[src/rtl/ga_pkg.sv]
// Shared types and default widths for the GA mutation datapath.
// Holds the mutation FSM state enum and chromosome/random widths.
package ga_pkg;

  localparam int GA_CHROM_W = 16;
  localparam int GA_RAND_W  = 8;

  typedef enum logic [1:0] {
    IDLE,
    MUTATE,
    DONE
  } mutation_state_t;

endpackage

[src/rtl/ga_mutation_unit.sv]
// Bit-serial GA mutation: each bit flips when rand_in < latched rate.
// Ports: start/chrom_in/mutation_rate in, rand_in/rand_en to LFSR,
// chrom_out/flip_count out with out_valid/out_ready handshake, busy.
module ga_mutation_unit
  import ga_pkg::*;
#(
  parameter int CHROM_W = GA_CHROM_W,
  parameter int RAND_W  = GA_RAND_W
) (
  input  logic                         clk,
  input  logic                         rst,
  input  logic                         start,
  input  logic [CHROM_W-1:0]           chrom_in,
  input  logic [RAND_W-1:0]            mutation_rate,
  input  logic [RAND_W-1:0]            rand_in,
  output logic                         rand_en,
  output logic                         busy,
  output logic                         out_valid,
  input  logic                         out_ready,
  output logic [CHROM_W-1:0]           chrom_out,
  output logic [$clog2(CHROM_W+1)-1:0] flip_count
);

  localparam int IDX_W = $clog2(CHROM_W);
  localparam int FC_W  = $clog2(CHROM_W+1);

  mutation_state_t    state, state_nx;
  logic [IDX_W-1:0]   bit_idx;
  logic [FC_W-1:0]    flip_cnt;
  logic [CHROM_W-1:0] work;
  logic [RAND_W-1:0]  rate_q;
  logic               hit;
  logic               last;

  assign hit  = rand_in < rate_q;
  assign last = bit_idx == IDX_W'(CHROM_W-1);

  always_comb begin
    state_nx  = state;
    rand_en   = 1'b0;
    busy      = 1'b0;
    out_valid = 1'b0;
    unique case (state)
      IDLE: begin
        if (start) state_nx = MUTATE;
      end
      MUTATE: begin
        rand_en = 1'b1;
        busy    = 1'b1;
        if (last) state_nx = DONE;
      end
      DONE: begin
        busy      = 1'b1;
        out_valid = 1'b1;
        if (out_ready) state_nx = IDLE;
      end
      default: state_nx = IDLE;
    endcase
  end

  always_ff @(posedge clk or posedge rst) begin
    if (rst) begin
      state    <= IDLE;
      bit_idx  <= '0;
      flip_cnt <= '0;
      work     <= '0;
      rate_q   <= '0;
    end else begin
      state <= state_nx;
      unique case (state)
        IDLE: begin
          if (start) begin
            work     <= chrom_in;
            rate_q   <= mutation_rate;
            bit_idx  <= '0;
            flip_cnt <= '0;
          end
        end
        MUTATE: begin
          if (hit) begin
            work     <= work ^ (CHROM_W'(1) << bit_idx);
            flip_cnt <= flip_cnt + FC_W'(1);
          end
          // hold on the last bit; DONE follows
          if (!last) bit_idx <= bit_idx + IDX_W'(1);
        end
        default: ;
      endcase
    end
  end

  assign chrom_out  = work;
  assign flip_count = flip_cnt;

endmodule

[config.mk]
export PLATFORM = asap7
export DESIGN_NAME = ga_mutation_unit
export DESIGN_NICKNAME = d
export VERILOG_FILES = /design/src/rtl/ga_pkg.sv /design/src/rtl/ga_mutation_unit.sv
export SDC_FILE = /design/constraint.sdc
export NUM_CORES = 1
export LEC_CHECK = 0
export ABC_AREA = 1
export BUFFER_PORTS_ARGS = -buffer_cell BUFx2_ASAP7_75t_R
export CORE_UTILIZATION = 55
export CORNER = BC
export CTS_CLUSTER_DIAMETER = 30
export DETAILED_ROUTE_END_ITERATION = 10
export PLACE_DENSITY = 0.86
export SYNTH_ARGS = -nofsm -noshare
export SYNTH_HDL_FRONTEND = slang
export SYNTH_SLANG_ARGS = --single-unit
[constraint.sdc]
# times in ps, capacitances in fF
create_clock -name clk -period 380 [get_ports clk]
set_clock_uncertainty 5 [all_clocks]
set_input_delay 114 -clock clk [delete_from_list [all_inputs] [get_ports clk]]
set_output_delay 114 -clock clk [all_outputs]
set_load 2 [all_outputs]
==> results.md, run 1 <==
- CTS resizes: 0
- Area of the multi-input gates: between 20 and 25 µm²
- DRC: 0
- Final core utilization: 0.656
- Number of top-level pins: 60
- Die Height: 10.5 µm
- CTS tree: built
- Internal: around 530 µW
- Hold_ws: about 48 ps
- Routability cong.: 0.534
- Global-route wire length before repair: approximately 1300 µm
- Clock power frac: 0.069
- Worst min-delay path category: reg2reg
- Die Wd: approximately 10 µm
- Total number of vias: about 2900
- Seq. cell area: 13.3 µm²
- Final WS setup: just over 70 ps
- Grt total ovfl: 0
- Nets@finish: 436
- Area Overhead vs Synth: 17.0%
- Syn Inst Count: about 310
- Yosys reg bits: 35
- Critical Path End Type: primary output
- Combinational share of power: 0.660
- # fillers: approximately 450
- Dpl hpwl: roughly 560 µm
- Setup CP Type: reg2out
- DRT iter0 DRCs: 46
- Place WS: approximately 100 ps
- Vias/cell: between 6 and 7
- Die area: between 100 and 150 µm²
- ANT nets after route: 0
- Leak: approximately 0.024 µW
- Vias in the first global route: 2834
- Post-Syn Area per Cell: between 0.1 and 0.15 µm²
- I/O Buffers: 59
- Final hold vios: 0
- Initial core utilization: 0.561
- Mapped Area: just under 40 µm²
- Routed wl M4: around 69 µm
- Diode count: 0
- Total wire length: 729 µm
- Status: completed
- PwrDens: between 20000 and 25000 nW/µm²
- Pins Over Slew Limit: 0
- Reg clk slew, reported paths: around 28 ps
- Switching Power: 559 µW
- Most frequent CP cell: INVx2
- Sw Ratio: 0.514
- Slowest CP cell: DFFASRHQNx1
- Sequential power share: 0.271
- Clk sink count: 35
- Post-CTS setup buffers: 0
- Critical Path, Cell by Cell: INVx2, NOR2x1, INVx2, NAND2x1, BUFx2
- Total Negative Setup Slacks: 0 ps
- CP top delay family: flip-flops
- Worst EP arrival: 190 ps
- Slew Limit Headroom: 0.646
- Pin count of the biggest net entering global routing: 39
- Setup repair after global routing missed its margin: no
- CTS Buf Count: 5
- CORE AREA: 70.5 µm²
- Commonest non-fill, non-tap cell in the layout: NAND2x1
- Skew-Pair Late Insertion Delay: between 30 and 40 ps
- Period minus WS final: roughly 310 ps
- FMAX: 3240 MHz
- CP max stage delay: between 60 and 70 ps
- DR WL M3: ~360 µm
- IR drop worst, VDD: a little under 5 mV
- Quantity of hold-fixing buffers added after cts: 0
- FP Rows: 31
- Setup violators final: 0
- Critical path peak fanout: 10
- Routed len/inst: 1.57 µm
- Share of cells above drive strength 1: 0.279
- # H-tree levels: 2
- CTS max path bufs: 2
- Ys Warns: 1
- Final period util: 0.812
- Most frequent cells in the layout: 72 x NAND2x1, 64 x BUFx2, 53 x OAI21x1
- DR top layer: M5
- Worst slew pin tran: about 110 ps
- Gr usage total: 0.0869
- Clock root buffer: BUFx2
- Total of max-cap violations: 0
- Drt pass-1 iters: 3
- Sequential cell area fraction in the yosys report: 0.336
- Worst Setup Start Kind: register
- CP bufs+invs: 3
- Worst Path Required: about 260 ps
- Distinct cell type count after synthesis: 26
- Wl on M2: ~260 µm
-- per-layer routing --
metal,up-vias,GRT usage
M6,0,0
M5,0,0.0337
M3,172,0.182
M1,1135,-
M4,38,0.0242
M7,-,0
M2,1530,0.184
-- through the flow --
step | instances | cell area (µm²) | power [µW]
3_3_place_gp | 455 | 45.7 | 1010
2_1_floorplan | 347 | 41.0 | 957
4_1_cts | 463 | 46.3 | 1090
3_5_place_dp | 455 | 45.7 | 1020
6_report | 463 | 46.3 | 1090
5_1_grt | 463 | 46.3 | 1140
-- state kept, by name, indices dropped and copies added (netlist names) --
register and flops:
chrom_out 16, rate_q 8, bit_idx 4, flip_count 5, state 2
-- path summary, 6_finish.rpt --
check	from	end	slack (ps)	depth (start not counted)
worst max-delay path	state[1]	busy	71	5
max in group asynchronous	rst	chrom_out[0]	215	3
min in group asynchronous	rst	rate_q[3]	89	2
worst min-delay path	chrom_out[14]	chrom_out[14]	48	3
worst max register to register	state[1]	chrom_out[13]	130	10
worst min register to register	chrom_out[14]	chrom_out[14]	48	3
-- Yosys cell counts --
cell type	number	area, µm²
AND2x2	14	1.22
AND3x1	15	1.31
AND4x1	7	0.714
AO21x1	14	1.22
AO22x1	1	0.131
AO22x2	1	0.146
AOI21x1	4	0.467
BUFx2	5	0.365
BUFx3	6	0.525
BUFx4f	2	0.233
BUFx6f	6	0.875
DFFASRHQNx1	35	13.3
INVx1	25	1.09
INVx2	8	0.467
INVx3	1	0.0729
NAND2x1	72	6.30
NAND2x2	3	0.437
NAND3x1	3	0.481
NOR2x1	23	2.01
OA21x2	1	0.102
OAI21x1	53	6.18
OAI22x1	1	0.146
OR2x2	2	0.175
OR4x1	1	0.102
TIEHIx1	1	0.0437
XOR2x2	9	1.44
-- final cells by class --
type	count	share of cell area
clock buffer	5	0.00788
clock inverter	3	0.00504
tie	35	0.0331
timing repair buffer	65	0.104
tap	62	0.0391
multi-input combinational	224	0.488
sequential	35	0.287
inverter	34	0.0353
-- power groups by stage --
stage | clock network, µW | logic [µW] | registers (µW)
floorplan | 0 | 686 | 271
global placement | 0 | 708 | 297
detailed placement | 0 | 718 | 298
CTS | 75.3 | 720 | 294
global route | 79.9 | 755 | 300
finish | 75.2 | 717 | 295
-- worst register-to-register path: stages, from the launching register on --
cell,delay [ps]
DFFASRHQNx1,61
INVx2,11
NOR2x1,36
NAND2x1,21
NOR2x1,12
OAI21x1,10
INVx2,7
AOI21x1,8
BUFx3,36
NAND2x1,19
NAND2x1,11
-- cells by family after synthesis --
group | share of synthesized area
AO/OA/AOI/OAI | 0.212
XOR/XNOR | 0.0365
buffers and inverters | 0.0918
flip-flops | 0.336
other | 0.00111
AND/OR/NAND/NOR | 0.323
Power figures use the tool's default switching activity.
==> inputs of run 2 (changes only) <==
==> constraint.sdc (replaced) <==
# times in ps, capacitances in fF
create_clock -name clk -period 320 [get_ports clk]
set_clock_uncertainty 5 [all_clocks]
set_input_delay 96 -clock clk [delete_from_list [all_inputs] [get_ports clk]]
set_output_delay 96 -clock clk [all_outputs]
set_load 2 [all_outputs]
==> results.md, run 2 (synthesis results as in run 1) <==
- Vias in the first global route: 2869 (was 2834)
- Clock root buffer: BUFx2 (unchanged)
- Vias/cell: 6.16 (was 6.21)
- FMAX: about 3500 MHz
- DRC: 0 (unchanged)
- Max FFs per register: 16 (unchanged)
- Critical Path End Type: primary output (unchanged)
- Worst Setup Start Kind: register (unchanged)
- Die area: 110 µm² (unchanged)
- Sequential power share: 0.266 (was 0.271)
- Total of max-cap violations: 0 (unchanged)
- Worst reg2reg path startpoint: state[1] (unchanged)
- IR drop worst, VDD: 6.97 mV (was 4.96 mV)
- DRT iter0 DRCs: 65 (was 46)
- Nets@finish: 437 (was 436)
- CP max stage delay: 58 ps (was 60 ps)
- Wl on M2: 253 µm (was 256 µm)
- CORE AREA: 70.5 µm² (unchanged)
- Dpl hpwl: 566 µm (was 558 µm)
- Quantity of hold-fixing buffers added after cts: 0 (unchanged)
- Most frequent CP cell: INVx2 (unchanged)
- Period minus WS final: 286 ps
- FP Rows: 31 (unchanged)
- Die Wd: 10.5 µm (unchanged)
- Setup violators final: 0 (unchanged)
- Commonest non-fill, non-tap cell in the layout: NAND2x1 (unchanged)
- Worst min-delay path category: reg2reg (unchanged)
- Pins Over Slew Limit: 0 (unchanged)
- Skew-Pair Late Insertion Delay: 38 ps (was 39 ps)
- Gr usage total: 0.0852 (was 0.0869)
- Slew Limit Headroom: 0.734 (was 0.646)
- Critical path peak fanout: 10 (unchanged)
- Area Overhead vs Synth: 17.8% (was 17.0%)
- CP startpoint: state[1] (unchanged)
- Final WS setup: 34.2 ps (was 71.4 ps)
- Post-CTS setup buffers: 0 (unchanged)
- Share of cells above drive strength 1: 0.279 (unchanged)
- Worst Path Required: 219 ps (was 261 ps)
- Placement Cell Area: 45.8 µm² (was 45.7 µm²)
- Leak: 0.0244 µW (was 0.0240 µW)
- CTS tree: built (unchanged)
- Pin count of the biggest net entering global routing: 36 (was 39)
- CTS resizes: 0 (unchanged)
- DR top layer: M5 (unchanged)
- Clock power frac: 0.084 (was 0.069)
- Clk sink count: 35 (unchanged)
- Finished Cell Area: 46.6 µm² (was 46.3 µm²)
- Worst slew pin tran: 85.3 ps (was 113 ps)
- Worst EP arrival: 185 ps (was 190 ps)
- Total number of vias: 2853 (was 2875)
- Switching Power: 657 µW (was 559 µW)
- # H-tree levels: 2 (unchanged)
- Final period util: 0.893
- Grt total ovfl: 0 (unchanged)
- CTS Buf Count: 5 (unchanged)
- Routed wl M4: 69 µm (unchanged)
- Combinational share of power: 0.649 (was 0.660)
- Most frequent cells in the layout: 72 x NAND2x1, 64 x BUFx2, 53 x OAI21x1 (unchanged)
- PwrDens: 28300 nW/µm² (was 23500 nW/µm²)
- Final hold vios: 0 (unchanged)
- Hold Startpoint: chrom_out[14] (unchanged)
- DR WL M3: 370 µm (was 363 µm)
- Slowest CP cell: DFFASRHQNx1 (unchanged)
- CTS max path bufs: 2 (unchanged)
- ANT nets after route: 0 (unchanged)
- Die Height: 10.5 µm (unchanged)
- Diode count: 0 (unchanged)
- CP bufs+invs: 3 (unchanged)
- Global-route wire length before repair: 1240 µm (was 1250 µm)
- Number of top-level pins: 60 (unchanged)
- Initial core utilization: 0.561 (unchanged)
- Routability cong.: 0.520 (was 0.534)
- Status: completed (unchanged)
- Setup repair after global routing missed its margin: no (unchanged)
- Sw Ratio: 0.499 (was 0.514)
- Total Negative Setup Slacks: 0 ps (unchanged)
- Total wire length: 729 µm (unchanged)
- Reg clk slew, reported paths: 24 ps (was 28 ps)
- Critical Path, Cell by Cell: INVx2, NOR2x1, INVx2, NAND2x1, BUFx2 (unchanged)
- Routed len/inst: 1.57 µm (unchanged)
- Drt pass-1 iters: 2 (was 3)
- Setup CP Type: reg2out (unchanged)
- CP top delay family: flip-flops (unchanged)
- Internal: 661 µW (was 529 µW)
- Place WS: 69.1 ps (was 101 ps)
- I/O Buffers: 59 (unchanged)
## run 2: power groups by stage
stage | Clock, µW | Combinational, µW | Sequential [µW]
after floorplan | 0 | 815 | 321
after global placement | 0 | 846 | 353
after detailed placement | 0 | 859 | 356
after CTS | 112 | 861 | 351
after global routing | 116 | 898 | 357
final | 111 | 855 | 351
## run 2: layout make-up
type	instances	area (µm²)
fillers	395	23.9
multi-input cells	224	22.6
flip-flops and latches	35	13.3
repair buffers	66	4.97
well taps	62	1.81
inverters	34	1.63
tie cells	35	1.53
clock buffers	7	0.773
## run 2: final timing paths
check / cells past startpoint / end / slack [ps]
max: 5 / busy / 34
min: 3 / chrom_out[14] / 49
max reg2reg: 9 / chrom_out[13] / 82
min reg2reg: 3 / chrom_out[14] / 49
max in group asynchronous: 3 / chrom_out[5] / 211
min in group asynchronous: 3 / chrom_out[7] / 75
## run 2: through the flow
stage          cells  power, µW  utilization  hold slack [ps]
2_1_floorplan    347       1140            -             46.0
3_3_place_gp     456       1200        0.650             47.0
3_5_place_dp     456       1220        0.650             48.0
4_1_cts          463       1320        0.661             48.5
5_1_grt          463       1370        0.661             51.7
6_report         463       1320        0.661             48.7
## run 2: layer usage
layer | vias to the layer above | GRT usage
M1 | 1136 | -
M4 | 42 | 0.0265
M5 | 0 | 0.0283
M2 | 1510 | 0.179
M7 | - | 0
M6 | 0 | 0
M3 | 165 | 0.181
## run 2: worst register-to-register path, stage delays in order, from the launching register on
cell and delay [ps]:
DFFASRHQNx1 58, INVx2 9, NOR2x1 38, NAND2x1 14
NOR2x1 12, OAI21x1 14, AOI21x1 11, BUFx3 34
OAI21x1 20, NAND2x1 12
==> inputs of run 3 (changes only) <==
--- a/config.mk
+++ b/config.mk
@@ -7,11 +7,12 @@
 export LEC_CHECK = 0
 export ABC_AREA = 1
 export BUFFER_PORTS_ARGS = -buffer_cell BUFx2_ASAP7_75t_R
-export CORE_UTILIZATION = 55
+export CORE_UTILIZATION = 57
 export CORNER = BC
 export CTS_CLUSTER_DIAMETER = 30
 export DETAILED_ROUTE_END_ITERATION = 10
-export PLACE_DENSITY = 0.86
+export MAX_ROUTING_LAYER = M5
+export PLACE_DENSITY = 0.89
 export SYNTH_ARGS = -nofsm -noshare
 export SYNTH_HDL_FRONTEND = slang
 export SYNTH_SLANG_ARGS = --single-unit
==> results.md, run 3 (synthesis results as in run 1) <==
- Setup violators final: 0 (unchanged)
- Final Power: 1290 µW (was 1320 µW)
- Gr usage total: 0.109 (was 0.0852)
- Routed len/inst: 1.52 µm (was 1.57 µm)
- Total wire length: 702 µm (was 729 µm)
- I/O Buffers: 59 (unchanged)
- Most frequent CP cell: INVx2 (unchanged)
- Worst EP arrival: 194 ps (was 185 ps)
- Vias in the first global route: 2790 (was 2869)
- FP Rows: 30 (was 31)
- Worst Path Required: 219 ps (about the same)
- Die area: 107 µm² (was 110 µm²)
- CTS Buf Count: 5 (unchanged)
- Status: completed (unchanged)
- Switching Power: 661 µW (was 657 µW)
- CTS max path bufs: 2 (unchanged)
- Quantity of hold-fixing buffers added after cts: 0 (unchanged)
- CTS resizes: 0 (unchanged)
- Pins Over Slew Limit: 0 (unchanged)
- Critical Path End Type: primary output (unchanged)
- Nets@finish: 436 (was 437)
- CTS tree: built (unchanged)
- Post-CTS setup buffers: 0 (unchanged)
- Pin count of the biggest net entering global routing: 39 (was 36)
- CORE AREA: 66.9 µm² (was 70.5 µm²)
- FMAX: 3390 MHz (was 3500 MHz)
- Worst min-delay path category: reg2reg (unchanged)
- Internal: 629 µW (was 661 µW)
- Die Wd: 10.3 µm (was 10.5 µm)
- Hold_ws: 48.9 ps (was 48.7 ps)
- CP bufs+invs: 3 (unchanged)
- Total number of vias: 2878 (was 2853)
- Area Overhead vs Synth: 17.0% (was 17.8%)
- Global-route wire length before repair: 1190 µm (was 1240 µm)
- Most frequent cells in the layout: 72 x NAND2x1, 64 x BUFx2, 53 x OAI21x1 (unchanged)
- DRC: 0 (unchanged)
- Combinational share of power: 0.660 (was 0.649)
- Critical path peak fanout: 11 (was 10)
- Skew-Pair Late Insertion Delay: 39 ps (was 38 ps)
- # fillers: 374 (was 395)
- Placement Cell Area: 45.7 µm² (was 45.8 µm²)
- Setup repair after global routing missed its margin: no (unchanged)
- PwrDens: 27900 nW/µm² (was 28300 nW/µm²)
- Sw Ratio: 0.512 (was 0.499)
- Drt pass-1 iters: 3 (was 2)
- Grt total ovfl: 0 (unchanged)
- CP max stage delay: 59 ps (was 58 ps)
- Commonest non-fill, non-tap cell in the layout: NAND2x1 (unchanged)
- Final core utilization: 0.691 (was 0.661)
- ANT nets after route: 0 (unchanged)
- Setup CP Type: reg2out (unchanged)
- Slew Limit Headroom: 0.665 (was 0.734)
- DRT iter0 DRCs: 50 (was 65)
- IR drop worst, VDD: 5.71 mV (was 6.97 mV)
- Share of cells above drive strength 1: 0.279 (unchanged)
- Number of top-level pins: 60 (unchanged)
- # H-tree levels: 2 (unchanged)
- Clock power frac: 0.068 (was 0.084)
- Worst slew pin tran: 107 ps (was 85.3 ps)
- Total of max-cap violations: 0 (unchanged)
- Finished Cell Area: 46.3 µm² (was 46.6 µm²)
- Slowest CP cell: DFFASRHQNx1 (unchanged)
- Leak: 0.0241 µW (was 0.0244 µW)
- Initial core utilization: 0.591 (was 0.561)
- Routability cong.: 0.541 (was 0.520)
- Worst Setup Start Kind: register (unchanged)
- Reg clk slew, reported paths: 27 ps (was 24 ps)
- Final hold vios: 0 (unchanged)
- Max FFs per register: 16 (unchanged)
- CP top delay family: flip-flops (unchanged)
- Total Negative Setup Slacks: 0 ps (unchanged)
- Period minus WS final: 295 ps (was 286 ps)
- Critical Path, Cell by Cell: INVx2, NOR2x1, INVx2, NAND2x1, BUFx2 (unchanged)
- Vias/cell: 6.24 (was 6.16)
- Diode count: 0 (unchanged)
- Die Height: 10.3 µm (was 10.5 µm)
- Dpl hpwl: 541 µm (was 566 µm)
- Clk sink count: 35 (unchanged)
- Clock root buffer: BUFx2 (unchanged)
- Final period util: 0.922 (was 0.893)
- Sequential power share: 0.272 (was 0.266)
run 3: cell types whose count changed in the layout (fill, tap and decap cells not counted):
| cell | delta |
|---|---|
| BUFx8 | -1 |
| BUFx3 | -1 |
| INVx3 | +2 |
| BUFx12 | -1 |
| INVx4 | +1 |
run 3: power groups by stage:
stage,sequential (µW),clock (µW),combinational (µW)
2_1_floorplan,321,0,815
3_3_place_gp,353,0,840
3_5_place_dp,355,0,852
4_1_cts,350,89.4,855
5_1_grt,356,93.7,893
6_report,351,88.1,851
run 3: per-stage QoR:
step	worst slack (ps)	instances
6_report	24.9	461
5_1_grt	16.0	461
3_5_place_dp	59.0	453
4_1_cts	24.0	461
3_3_place_gp	62.2	453
2_1_floorplan	81.6	347
run 3: worst register-to-register path: cells and delay by family, from the launching register on:
family / cells / stage delay (ps)
compound gates: 2 / 18
buf+inv: 3 / 56
flops: 1 / 60
simple gates: 5 / 102
run 3: worst paths after layout:
kind                          startpoint             to  slack (ps)  cells after the start
max in group asynchronous            rst   chrom_out[1]         171                      3
setup / recovery                state[1]           busy          25                      5
min in group asynchronous            rst      rate_q[1]          73                      2
setup reg to reg                state[1]  chrom_out[13]          67                     10
hold / removal             flip_count[4]  flip_count[4]          49                      3
hold reg to reg            flip_count[4]  flip_count[4]          49                      3
run 3: final cells by class:
type / count / area, µm² / area share
multi-input cells: 224 / 22.6 / 0.488
repair buffers: 65 / 4.88 / 0.106
clock inverters: 3 / 0.233 / 0.00504
clock buffers: 5 / 0.365 / 0.00788
well taps: 60 / 1.75 / 0.0378
inverters: 34 / 1.63 / 0.0353
tie cells: 35 / 1.53 / 0.0331
flip-flops and latches: 35 / 13.3 / 0.287
run 3: layer usage:
layer	vias to the layer above	global-route usage	routed length (µm)
M7	-	-	0
M6	0	-	0
M5	0	0.0323	36
M4	40	0.0176	57
M3	167	0.170	346
M2	1536	0.187	261
M1	1135	-	-
